==> config.mk <==
export PLATFORM = asap7
export DESIGN_NAME = fetch_stage
export DESIGN_NICKNAME = d
export VERILOG_FILES = /design/src/rtl/fetch_stage_pkg.sv /design/src/rtl/fetch_stage_ifid_reg.sv /design/src/rtl/fetch_stage.sv
export SDC_FILE = /design/constraint.sdc
export NUM_CORES = 1
export LEC_CHECK = 0
export BUFFER_PORTS_ARGS = -buffer_cell BUFx4_ASAP7_75t_R
export CAP_MARGIN = 20
export CORE_MARGIN = 1.2
export CORE_UTILIZATION = 37
export CORNER = TC
export CTS_BUF_LIST = BUFx8_ASAP7_75t_R
export DETAILED_ROUTE_END_ITERATION = 8
export PLACE_DENSITY_LB_ADDON = 0.12
export SLEW_MARGIN = 0
export SYNTH_ARGS = -nofsm -noshare
export SYNTH_HDL_FRONTEND = slang
export SYNTH_SLANG_ARGS = --single-unit
==> constraint.sdc <==
# times in ps, capacitances in fF
create_clock -name clk -period 1295 [get_ports clk]
set_input_delay 323.75 -clock clk [delete_from_list [all_inputs] [get_ports clk]]
set_output_delay 323.75 -clock clk [all_outputs]
set_load 10 [all_outputs]
==> src/rtl/fetch_stage_pkg.sv <==
`default_nettype none
// ============================================================================
// Module      : fetch_stage_pkg
// Description : Shared pipeline constants for the fetch stage and its IF/ID
//               register: datapath width, default reset PC, bubble and halt
//               instruction words, and the fetch FSM state encodings.
// Revision    : 1.0  initial release
// ============================================================================
package fetch_stage_pkg;

  localparam int XLEN = 32;

  localparam logic [XLEN-1:0] RESET_PC_DEFAULT   = 32'h0000_0000;
  localparam logic [XLEN-1:0] NOP_INSTR_DEFAULT  = 32'h0000_0000;
  localparam logic [XLEN-1:0] HALT_INSTR_DEFAULT = 32'hFFFF_FFFF;

  typedef enum logic [0:0] {
    RUN    = 1'b0,
    HALTED = 1'b1
  } fetch_state_e;

endpackage : fetch_stage_pkg
`default_nettype wire

==> src/rtl/fetch_stage_ifid_reg.sv <==
`default_nettype none
// ============================================================================
// Module      : ifid_reg
// Description : IF/ID pipeline register. Priority: rst > flush > hold > load.
//               A flush inserts a bubble (valid=0, instr=NOP_INSTR, PCs 0).
// Ports       : clk, rst (async, active-high), hold, flush,
//               d_valid/d_pc/d_pc_plus4/d_instr  - next contents,
//               q_valid/q_pc/q_pc_plus4/q_instr  - registered contents.
// Revision    : 1.0  initial release
// ============================================================================
module ifid_reg
  import fetch_stage_pkg::*;
#(
  parameter logic [XLEN-1:0] NOP_INSTR = NOP_INSTR_DEFAULT
) (
  input  logic            clk,
  input  logic            rst,
  input  logic            hold,
  input  logic            flush,
  input  logic            d_valid,
  input  logic [XLEN-1:0] d_pc,
  input  logic [XLEN-1:0] d_pc_plus4,
  input  logic [XLEN-1:0] d_instr,
  output logic            q_valid,
  output logic [XLEN-1:0] q_pc,
  output logic [XLEN-1:0] q_pc_plus4,
  output logic [XLEN-1:0] q_instr
);

  logic            valid_q,    valid_d;
  logic [XLEN-1:0] pc_q,       pc_d;
  logic [XLEN-1:0] pc_plus4_q, pc_plus4_d;
  logic [XLEN-1:0] instr_q,    instr_d;

  always_comb begin
    valid_d    = valid_q;
    pc_d       = pc_q;
    pc_plus4_d = pc_plus4_q;
    instr_d    = instr_q;
    if (flush) begin
      valid_d    = 1'b0;
      pc_d       = '0;
      pc_plus4_d = '0;
      instr_d    = NOP_INSTR;
    end else if (!hold) begin
      valid_d    = d_valid;
      pc_d       = d_pc;
      pc_plus4_d = d_pc_plus4;
      instr_d    = d_instr;
    end
  end

  always_ff @(posedge clk or posedge rst) begin
    if (rst) begin
      valid_q    <= 1'b0;
      pc_q       <= '0;
      pc_plus4_q <= '0;
      instr_q    <= NOP_INSTR;
    end else begin
      valid_q    <= valid_d;
      pc_q       <= pc_d;
      pc_plus4_q <= pc_plus4_d;
      instr_q    <= instr_d;
    end
  end

  assign q_valid    = valid_q;
  assign q_pc       = pc_q;
  assign q_pc_plus4 = pc_plus4_q;
  assign q_instr    = instr_q;

endmodule : ifid_reg
`default_nettype wire

==> src/rtl/fetch_stage.sv <==
`default_nettype none
// ============================================================================
// Module      : fetch_stage
// Description : Single-issue instruction fetch. PC drives instruction memory
//               combinationally; the returned word is captured into IF/ID one
//               cycle later. Supports stall, redirect (flush) and a halt
//               instruction that parks the PC until the next redirect.
// Ports       : clk, rst (async, active-high)
//               stall, redirect_valid, redirect_pc      - control inputs
//               imem_addr (out), imem_instr (in)        - instruction memory
//               ifid_valid/pc/pc_plus4/instr            - IF/ID contents
//               halted, fetch_count                      - status
// Revision    : 1.0  initial release
// ============================================================================
module fetch_stage
  import fetch_stage_pkg::*;
#(
  parameter logic [XLEN-1:0] RESET_PC   = RESET_PC_DEFAULT,
  parameter logic [XLEN-1:0] NOP_INSTR  = NOP_INSTR_DEFAULT,
  parameter logic [XLEN-1:0] HALT_INSTR = HALT_INSTR_DEFAULT
) (
  input  logic            clk,
  input  logic            rst,
  input  logic            stall,
  input  logic            redirect_valid,
  input  logic [XLEN-1:0] redirect_pc,
  output logic [XLEN-1:0] imem_addr,
  input  logic [XLEN-1:0] imem_instr,
  output logic            ifid_valid,
  output logic [XLEN-1:0] ifid_pc,
  output logic [XLEN-1:0] ifid_pc_plus4,
  output logic [XLEN-1:0] ifid_instr,
  output logic            halted,
  output logic [XLEN-1:0] fetch_count
);

  fetch_state_e    state_q, state_d;
  logic [XLEN-1:0] pc_q, pc_d;
  logic [XLEN-1:0] fetch_count_q, fetch_count_d;
  logic [XLEN-1:0] pc_plus4;
  logic            ifid_hold;
  logic            ifid_flush;

  // Redirect targets are word aligned; the two low bits are dropped.
  logic unused_redirect_lsbs;
  assign unused_redirect_lsbs = ^redirect_pc[1:0];

  assign pc_plus4 = pc_q + 32'd4;

  always_comb begin
    state_d       = state_q;
    pc_d          = pc_q;
    fetch_count_d = fetch_count_q;
    ifid_hold     = 1'b0;
    ifid_flush    = 1'b0;

    if (redirect_valid) begin
      pc_d       = {redirect_pc[XLEN-1:2], 2'b00};
      state_d    = RUN;
      ifid_flush = 1'b1;
    end else if (stall) begin
      ifid_hold = 1'b1;
    end else if (state_q == HALTED) begin
      // Parked: PC holds, IF/ID drains to bubbles.
      ifid_flush = 1'b1;
    end else begin
      if (fetch_count_q != '1) begin
        fetch_count_d = fetch_count_q + 32'd1;
      end
      // The halt word itself is delivered; only the PC stops advancing.
      if (imem_instr == HALT_INSTR) begin
        state_d = HALTED;
      end else begin
        pc_d = pc_plus4;
      end
    end
  end

  always_ff @(posedge clk or posedge rst) begin
    if (rst) begin
      state_q       <= RUN;
      pc_q          <= RESET_PC;
      fetch_count_q <= '0;
    end else begin
      state_q       <= state_d;
      pc_q          <= pc_d;
      fetch_count_q <= fetch_count_d;
    end
  end

  ifid_reg #(
    .NOP_INSTR (NOP_INSTR)
  ) u_ifid_reg (
    .clk        (clk),
    .rst        (rst),
    .hold       (ifid_hold),
    .flush      (ifid_flush),
    .d_valid    (1'b1),
    .d_pc       (pc_q),
    .d_pc_plus4 (pc_plus4),
    .d_instr    (imem_instr),
    .q_valid    (ifid_valid),
    .q_pc       (ifid_pc),
    .q_pc_plus4 (ifid_pc_plus4),
    .q_instr    (ifid_instr)
  );

  assign imem_addr   = pc_q;
  assign halted      = (state_q == HALTED);
  assign fetch_count = fetch_count_q;

endmodule : fetch_stage
`default_nettype wire
# Word-level counts from Yosys, hierarchy flattened
# Index checks and enable logic that the tools add are counted.
# totals
ff_bits	162
output_inout_bits	162
inputBits	68
# classes
n_bitwise	3
reduce_logical	2
n_addsub	2
n_eq_ne	6
n_mux	21
# op_table
operator	count
32-bit two-way mux	10
32-bit by 1-bit adder with 32-bit output, second input constant	1
32-bit by 3-bit adder with 32-bit output, second input constant	1
32-bit == test, second input constant	1
32-bit inequality test, second input constant	1
1-bit two-way mux	11
2-bit inequality test, second input constant	3
4-bit AND reduction	1
1-bit inverter	3
3-bit AND reduction	1
2-bit by 1-bit inequality test with 1-bit output, second input constant	1

# Logic depth before layout (Yosys ltp)
# Gate-level depths: netlist of the first run.
# depth
word_depth	5
ltp_mapped	9
depth_no_buf	6

# Hierarchy
# Synthesis of the first run repeated with hierarchy kept, for this count alone.
# hier_totals
hier_cells	938
area_unflattened_um2	131.147
# modules_own_cells
mod	seq_area_each_um2	cells_each	area_per_inst_um2	n_inst
ifid_reg	36.771	519	72.477	1
fetch_stage	23.882	419	58.670	1

# Worst setup path before layout of the first run
# Ideal clock, no wire load.
# synth_path
kind	input to register
startpoint	input imem_instr[16]
endpoint	register pc_q[30], in the netlist imem_addr[30]
path_slack_ps	721.7
arrival_time_ps	554.1
setup_ps	19.2
n_path_buf	2
path_stages	8
path_cell_list	AND4x1 AND5x1 AND4x1 BUFx2 BUFx2 OR3x1 XNOR2x1 AO21x1
# synth_via
elab_chain_len	3
# synth_rtl
item	line	rtl
start: declaration	fetch_stage.sv:28	input logic [XLEN-1:0] imem_instr,
32-bit == test	fetch_stage.sv:71	if (imem_instr == HALT_INSTR) begin
2-bit inequality test (no line)	-	
3-bit AND reduction (no line)	-	
end signal: assignment	fetch_stage.sv:86	pc_q <= pc_d;
end: declaration	fetch_stage.sv:38	logic [XLEN-1:0] pc_q, pc_d;
# Every way passes these cells.
# A chain may end at the register's enable or synchronous reset.

# Final worst setup path of the first run
# layout_path
startpoint	input stall
endpoint	register fetch_count_q[13], in the netlist fetch_count[13]
# layout_via
elab_chain_len	2
# layout_rtl
item	line	rtl
start: declaration	fetch_stage.sv:24	input logic stall,
1-bit inverter (no line)	-	
4-bit AND reduction (no line)	-	
end signal: assignment	fetch_stage.sv:87	fetch_count_q <= fetch_count_d;
end: declaration	fetch_stage.sv:39	logic [XLEN-1:0] fetch_count_q, fetch_count_d;
# Every way passes these cells.

==> results of run 1 <==
==> cells in the final DEF (no fill, tap or decap), drive strengths merged <==
master	count
AND2	27
AND3	14
AND4	11
AND5	6
AO21	25
AO22	2
AO221	8
AO222	4
AO32	89
AOI21	3
BUF	244
DFFASRHQN	156
INV	171
NAND2	21
NOR2	13
NOR3	1
OA21	5
OA31	1
OAI21	10
OR2	11
OR3	32
OR4	21
OR5	6
TIEHI	156
TIELO	6
XNOR2	44
XOR2	1
==> where the power goes <==
part | switching (uW) | internal (uW) | total (uW) | leakage [uW]
registers | 11.8 | 119 | 131 | 0.0252
clock network | 50.6 | 54.4 | 105 | 0.00536
logic | 88.3 | 46.7 | 135 | 0.0743
total | 151 | 220 | 371 | 0.105
==> layer usage <==
layer  vias to the layer above  GRT usage  routed length, um
M2                        4680      0.204               1090
M7                           -          0                  0
M6                           0          0                  0
M4                         160     0.0345                262
M5                           0     0.0336                162
M1                        3009          -                  -
M3                         528      0.159               1250
==> flip-flops by register name, indices dropped and copies added, names as in the netlist <==
register,count
u_ifid_reg.q_pc,30
u_ifid_reg.q_pc_plus4,30
imem_addr,30
halted,1
fetch_count,32
u_ifid_reg.q_valid,1
u_ifid_reg.q_instr,32
==> layout make-up <==
class,instances,area share
Tap cell,126,0.0256
Inverter,161,0.0496
Clock inverter,10,0.00437
Sequential cell,156,0.413
Clock buffer,20,0.0244
Timing Repair Buffer,224,0.159
Tie cell,162,0.0494
Multi-Input combinational cell,355,0.275
==> stage by stage <==
step / utilization / cell area (sq um) / total power [uW] / instances
3_3_place_gp: 0.478 / 139 / 269 / 1184
5_1_grt: 0.492 / 143 / 383 / 1214
2_1_floorplan: - / 116 / 233 / 883
3_5_place_dp: 0.478 / 139 / 269 / 1184
6_report: 0.492 / 143 / 371 / 1214
4_1_cts: 0.492 / 143 / 374 / 1214
==> worst max-delay path, delay by kind of cell <==
kind / cells / cell delay, ps
AOI/OAI and AO/OA: 1 / 82
xor gates and xnor gates: 1 / 30
buffers and inverters: 2 / 103
and+or+nand+nor: 3 / 200
==> cells in the mapped netlist, types with 5 or more instances <==
cell,count
AO21x1,25
INVx1,160
OR3x1,31
AO221x1,8
OR5x1,6
AND4x1,11
AND3x1,14
AND5x1,6
AO32x1,89
OR2x2,11
OAI21x1,10
XNOR2x2,40
NOR2x1,13
OR4x1,21
AND2x2,27
NAND2x1,21
DFFASRHQNx1,156
OA21x2,5
BUFx2,46
==> worst paths after layout <==
| check | cells past startpoint | to | start | slack (ps) |
|---|---|---|---|---|
| setup / recovery | 7 | fetch_count[13] | stall | 579 |
| hold / removal | 1 | fetch_count[31] | fetch_count[31] | 62 |
| setup reg to reg | 6 | imem_addr[19] | imem_addr[2] | 877 |
| hold reg to reg | 1 | fetch_count[31] | fetch_count[31] | 62 |
| max in group asynchronous | 3 | u_ifid_reg.q_pc[16] | rst | 830 |
| min in group asynchronous | 2 | u_ifid_reg.q_instr[11] | rst | 286 |
==> cell families after synthesis <==
family                 count (synthesis)  synth area share
flip-flops                           156             0.540
AO/OA/AOI/OAI                        147             0.155
buffers and inverters                210            0.0991
other                                  2          0.000799
XOR/XNOR                              45            0.0665
AND/OR/NAND/NOR                      163             0.139
==> results.py, run 1 <==
metrics = {
    "run_status": {
        "outcome": "complete, no violations",
    },
    "clock_tree": {
        "cts_hold_buf": 0,
        "htreeDepth": 4,
        "cts.sinks": 156,
        "cts_root_buffer": "BUFx8",
        "cts_setup_buffers": 0,
        "cts_resized": 0,
        "cts_tree": "done",
        "clk_latency_ps": 65,
        "clk_pin_slew_ps": 16,
        "clock_path_buffers": 2,
        "cts_inserted_buffers": 17,
    },
    "die": {
        "chipHeight_um": 19.6,
        "rows": 63,
        "dieArea_sq_um": 384,
        "start_util": 0.376,
        "coreArea_sq_um": 291,
        "io_pins": 230,
        "die-width_um": 19.6,
    },
    "worst_setup_path": {
        "cp-end-kind": "register",
        "cp.required_ps": 1340,
        "crit_type": "input pin to register",
        "slowest_delay_ps": 126,
        "path_cells": "BUFx4 > INVx1 > AND3x1 > OA31x2 > NAND2x1 > OR3x1 > XNOR2x2",
        "cp_max_fo": 77,
        "cpMaxStageDelayCell": "AND3x1",
        "arrival_ps": 761,
        "start_kind": "input pin",
    },
    "power_and_ir_drop": {
        "power_density_nw_per_um2": 2590,
        "p_leak_uw": 0.105,
        "ir_drop_mv": 0.883,
    },
    "sta": {
        "rsz0062_at_grt": "false",
        "setup_tns_ps": 0,
        "finalSetupViolCount": 0,
        "relSlewSlack": 0.0854,
        "hold_viol_final": 0,
        "timing.final.ws_setup_ps": 579,
        "skew_ps": 5.51,
        "timing.final.crit_share": 0.553,
        "period_needed_ps": 716,
        "slew_viol_final": 0,
        "max_freq_mhz": 1400,
        "tightest_slew_ps": 293,
        "whs_ps": 61.6,
    },
    "route": {
        "drcViolationCount": 0,
        "first_pass_iters": 4,
        "drt_first_iter_violations": 244,
        "avgViaCountPerCell": 6.90,
        "drt-total-wl_um": 2770,
        "dr_total_vias": 8377,
        "wire_per_inst_um": 2.28,
        "antenna_left": 0,
    },
    "yosys": {
        "synth_top_area_frac": 0.540,
        "yosysSeqAreaShare": 0.540,
        "synth_area_leader_cell": "DFFASRHQNx1",
        "synth_area_leaders": "DFFASRHQNx1 (54%), AO32x1 (9.5%), INVx1 (6.4%), XNOR2x2 (5.9%), BUFx2 (3.1%)",
        "synth_warnings": 1,
        "ys.flop_type": "DFFASRHQNx1",
        "synth_area_sq_um": 109,
        "ys_ff_latch": 156,
        "avgSynthCellArea_sq_um": 0.151,
        "synth-async-reset-ratio": 1.00,
        "synth_cell_types": 31,
        "synth_cells": 723,
    },
    "flow_run": {
        "drv_cap": 0,
    },
    "cells_and_area": {
        "multi_input_area_sq_um": 39.4,
        "finalNetCount": 1145,
        "fillers": 1593,
        "seq_area_sq_um": 59.1,
        "num_antenna_cells": 0,
        "syn_to_final_growth_pct": 31.0,
        "drive_above_1_share": 0.316,
    },
    "grt": {
        "grtUsageTotal": 0.0869,
        "grt_overflow": 0,
        "grt_max_degree": 93,
        "grt_first_pass_wirelength_um": 4240,
        "grt_pass1_vias": 7607,
    },
    "placement": {
        "dp_hpwl_um": 1940,
        "pre_cts_slack_ps": 525,
        "port-buffer-count": 221,
        "place_congestion": 0.528,
    },
    "min_path": {
        "hold_path_class": "register to register",
    },
}
(Power assumes the default switching activity.)
==> inputs of run 2 (changes only) <==
clock period = 690 ps   (was 1295 ps; I/O delays follow)
==> run 2 against run 1 <==
Total power up 88%. Die area unchanged. Count of clock-buffer cells in the layout unchanged. Combinational power up 88%. Core utilization up 0.10 points. Cell count up 0.16%. Register-to-register slack worse by 600 ps. Sequential share of layout area down 0.084 points. Critical endpoint is now imem_addr[28].
==> results.py, run 2 (synthesis gave the netlist of run 1 again) <==
metrics = {
    "run_status": {
        "outcome": "complete, no violations",
    },
    "die": {
        "chipHeight_um": 19.6,
        "io_pins": 230,
        "die-width_um": 19.6,
        "dieArea_sq_um": 384,
        "start_util": 0.376,
        "rows": 63,
        "coreArea_sq_um": 291,
    },
    "power_and_ir_drop": {
        "power_uw": 696,
        "power_density_nw_per_um2": 4850,
        "ir_drop_mv": 1.77,
        "p_leak_uw": 0.105,
    },
    "worst_setup_path": {
        "crit_type": "input pin to register",
        "cp-end-kind": "register",
        "startpoint": "stall",
        "start_kind": "input pin",
        "r2r_setup_slack_ps": 273,
        "r2r_start": "imem_addr[2]",
        "arrival_ps": 496,
        "crit_buf_inv": 2,
        "reg2reg_to": "imem_addr[19]",
        "slowest_delay_ps": 81,
        "path_cells": "BUFx4 > INVx1 > NAND2x1 > OA21x2 > AO22x1 > AO21x1",
        "cpMaxStageDelayCell": "NAND2x1",
        "path_delay_family": "compound AO/OA/AOI/OAI gates",
        "cp.required_ps": 733,
        "cp_max_fo": 77,
        "ff2ff_path_depth": 6,
    },
    "sta": {
        "rsz0062_at_grt": "false",
        "max_freq_mhz": 2210,
        "skew_ps": 5.65,
        "period_needed_ps": 453,
        "relSlewSlack": 0.266,
        "setup_tns_ps": 0,
        "slew_viol_final": 0,
        "finalSetupViolCount": 0,
        "tightest_slew_ps": 235,
        "hold_viol_final": 0,
        "timing.final.crit_share": 0.656,
    },
    "grt": {
        "grtUsageTotal": 0.0868,
        "grt_max_degree": 100,
        "grt_first_pass_wirelength_um": 4220,
        "grt_overflow": 0,
        "grt_pass1_vias": 7511,
    },
    "clock_tree": {
        "clk_latency_ps": 65,
        "cts_setup_buffers": 0,
        "clock_path_buffers": 2,
        "cts_root_buffer": "BUFx8",
        "htreeDepth": 4,
        "cts_hold_buf": 0,
        "cts.sinks": 156,
        "cts_inserted_buffers": 17,
        "cts_tree": "done",
        "clk_pin_slew_ps": 16,
        "cts_resized": 0,
    },
    "route": {
        "dr_total_vias": 8416,
        "drt_first_iter_violations": 251,
        "drcViolationCount": 0,
        "avgViaCountPerCell": 6.92,
        "wire_per_inst_um": 2.29,
        "antenna_left": 0,
        "first_pass_iters": 4,
        "drt-total-wl_um": 2790,
    },
    "min_path": {
        "min_from": "fetch_count[31]",
        "hold_path_class": "register to register",
        "hold-path-cell-count": 1,
        "hold-path-endpoint": "fetch_count[31]",
    },
    "cells_and_area": {
        "seq_area_sq_um": 59.1,
        "stdcell_area_sq_um": 144,
        "num_antenna_cells": 0,
        "most-common-layout-cells": "BUFx4 (221), INVx1 (161), DFFASRHQNx1 (156), TIEHIx1 (156), AO32x1 (89)",
        "fin_util": 0.493,
        "multi_input_area_sq_um": 39.4,
        "fillers": 1573,
        "final_common_cell": "BUFx4",
        "finalNetCount": 1147,
        "syn_to_final_growth_pct": 31.2,
        "drive_above_1_share": 0.317,
    },
    "placement": {
        "place_congestion": 0.530,
        "dp_hpwl_um": 1960,
        "placed_area_sq_um": 140,
        "port-buffer-count": 221,
    },
    "flow_run": {
        "drv_cap": 0,
    },
}
-- run 2: how the worst max path moves through the flow --
| stage | endpoint | slack (ps) | cells past startpoint |
|---|---|---|---|
| floorplan | fetch_count[0] | 94 | 1 |
| CTS | imem_addr[28] | 243 | 6 |
| global placement | imem_addr[28] | 180 | 6 |
| detailed placement | imem_addr[28] | 177 | 6 |
| finish | imem_addr[28] | 237 | 6 |
| global route | imem_addr[28] | 228 | 6 |
-- run 2: routing by layer --
| metal | vias up | wire [um] | global-route usage |
|---|---|---|---|
| M7 | - | 0 | 0 |
| M6 | 0 | 0 | 0 |
| M5 | 0 | 163 | 0.0344 |
| M4 | 157 | 257 | 0.0353 |
| M3 | 480 | 1260 | 0.159 |
| M2 | 4768 | 1110 | 0.202 |
| M1 | 3011 | - | - |
-- run 2: stage by stage --
| stage | hold WS, ps | cells | setup slack (ps) |
|---|---|---|---|
| finish | 59.2 | 1216 | 237 |
| global route | 62.0 | 1216 | 228 |
| CTS | 59.8 | 1216 | 243 |
| detailed placement | 59.3 | 1186 | 177 |
| global placement | 59.3 | 1186 | 180 |
| floorplan | 56.3 | 883 | 93.8 |
-- run 2: power breakdown --
part	switching (uW)	internal, uW	total, uW
registers	22.0	223	245
clock network	95.2	102	197
logic	166	87.8	254
total	283	413	696
-- run 2: final cells by class --
class / instances / area share
Clock buffer: 20 / 0.0244
Multi-Input combinational cell: 355 / 0.274
Timing Repair Buffer: 226 / 0.161
Tie cell: 162 / 0.0493
Tap cell: 126 / 0.0256
Inverter: 161 / 0.0495
Sequential cell: 156 / 0.412
Clock inverter: 10 / 0.00437
==> inputs of run 3 (changes only) <==
clock period = 400 ps   (was 690 ps; I/O delays follow)
==> run 3 against run 2 <==
Setup slack worse by 210 ps. Die area unchanged. Final area grew 0.71%.
==> results.py, run 3 (synthesis gave the netlist of run 1 again) <==
metrics = {
    "cells_and_area": {
        "fillers": 1593,
        "drive_above_1_share": 0.325,
        "fin_util": 0.497,
        "finalNetCount": 1156,
        "final_common_cell": "BUFx4",
        "syn_to_final_growth_pct": 32.2,
        "most-common-layout-cells": "BUFx4 (221), INVx1 (159), DFFASRHQNx1 (156), TIEHIx1 (156), AO32x1 (89)",
        "num_antenna_cells": 0,
    },
    "sta": {
        "timing.final.crit_share": 0.939,
        "setup_tns_ps": 0,
        "period_needed_ps": 376,
        "slew_viol_final": 0,
        "max_freq_mhz": 2660,
        "finalSetupViolCount": 0,
        "skew_ps": 5.64,
        "rsz0062_at_grt": "false",
        "hold_viol_final": 0,
        "relSlewSlack": 0.133,
        "tightest_slew_ps": 277,
    },
    "clock_tree": {
        "clk_pin_slew_ps": 19,
        "cts_resized": 0,
        "clk_latency_ps": 66,
        "cts_root_buffer": "BUFx8",
        "cts_hold_buf": 0,
        "cts_tree": "done",
        "clock_path_buffers": 2,
        "htreeDepth": 4,
        "cts_inserted_buffers": 17,
        "cts.sinks": 156,
        "cts_setup_buffers": 0,
    },
    "route": {
        "avgViaCountPerCell": 6.87,
        "antenna_left": 0,
        "wirelength_m2_um": 1090,
        "drt_first_iter_violations": 279,
        "wl_m4_um": 278,
        "first_pass_iters": 4,
        "drcViolationCount": 0,
        "drt-total-wl_um": 2810,
        "routed.top_layer": "M5",
        "dr_total_vias": 8425,
        "wire_per_inst_um": 2.29,
        "wl_m3_um": 1300,
    },
    "flow_run": {
        "drv_cap": 0,
    },
    "die": {
        "start_util": 0.376,
        "die-width_um": 19.6,
        "io_pins": 230,
        "coreArea_sq_um": 291,
        "chipHeight_um": 19.6,
        "dieArea_sq_um": 384,
        "rows": 63,
    },
    "run_status": {
        "outcome": "complete, no violations",
    },
    "power_and_ir_drop": {
        "p_switching_uw": 508,
        "p_int_uw": 699,
        "p_seq_frac": 0.348,
        "clockPowerShare": 0.286,
        "p_sw_frac": 0.421,
        "p_leak_uw": 0.107,
        "power_density_nw_per_um2": 8340,
        "ir_drop_mv": 2.71,
        "combPwrFrac": 0.366,
    },
    "grt": {
        "grtUsageTotal": 0.0883,
        "grt_first_pass_wirelength_um": 4270,
        "grt_max_degree": 100,
        "grt_overflow": 0,
        "grt_pass1_vias": 7595,
    },
    "worst_setup_path": {
        "crit_type": "register to register",
        "cp-end-kind": "register",
        "cp_max_fo": 12,
        "arrival_ps": 421,
        "start_kind": "register",
        "cp.required_ps": 445,
    },
    "placement": {
        "dp_hpwl_um": 2000,
        "port-buffer-count": 221,
        "place_congestion": 0.555,
    },
    "min_path": {
        "hold_path_class": "input pin to async pin",
    },
}
==> run 3: worst paths after layout <==
path                                      start  slack [ps]                     end  cells after the start
worst max-delay path              imem_addr[12]          24           imem_addr[19]                      6
worst min-delay path                        rst          53  u_ifid_reg.q_instr[26]                      2
worst max register to register    imem_addr[12]          24           imem_addr[19]                      6
worst min register to register  fetch_count[31]          62         fetch_count[31]                      1
max in group asynchronous                   rst         227            imem_addr[9]                      3
min in group clk                  imem_instr[3]          60   u_ifid_reg.q_instr[3]                      2
==> run 3: critical path, cell delays in order, from the launching register on <==
cell	delay, ps
DFFASRHQNx1	79
OR5x1	51
OR3x1	61
OR4x1	67
OR4x1	45
XNOR2x2	30
AO21x1	18
==> run 3: stage by stage <==
stage                     cells  instance area, sq um  hold slack (ps)  total power (uW)  worst slack (ps)
after floorplan             883                   116             56.3               752              50.4
after global placement     1195                   140             59.6               871              15.4
after detailed placement   1195                   140             60.9               872              12.6
after CTS                  1226                   145             56.5              1220              24.2
after global routing       1226                   145             52.9              1250              13.1
final                      1226                   145             52.9              1210              24.4
==> run 3: power groups by stage <==
stage / Clock (uW) / Sequential (uW) / Combinational, uW
after floorplan: 0 / 424 / 328
after global placement: 0 / 429 / 443
after detailed placement: 0 / 428 / 444
after CTS: 351 / 420 / 445
after global routing: 366 / 423 / 458
final: 345 / 420 / 442
==> run 3: final cells by class <==
| cell class | instances | area [sq um] | share of cell area |
|---|---|---|---|
| clock inverter | 14 | 1.21 | 0.00837 |
| timing repair buffer | 235 | 24.1 | 0.166 |
| tap | 126 | 3.67 | 0.0254 |
| inverter | 161 | 7.12 | 0.0492 |
| multi-input combinational | 355 | 39.4 | 0.272 |
| clock buffer | 17 | 2.97 | 0.0206 |
| sequential | 156 | 59.1 | 0.409 |
| tie | 162 | 7.09 | 0.0490 |
==> run 3: per-layer routing <==
metal,up-vias,global-route usage
M1,3034,-
M2,4728,0.206
M3,521,0.163
M4,142,0.0373
M5,0,0.0305
M6,0,0
M7,-,0
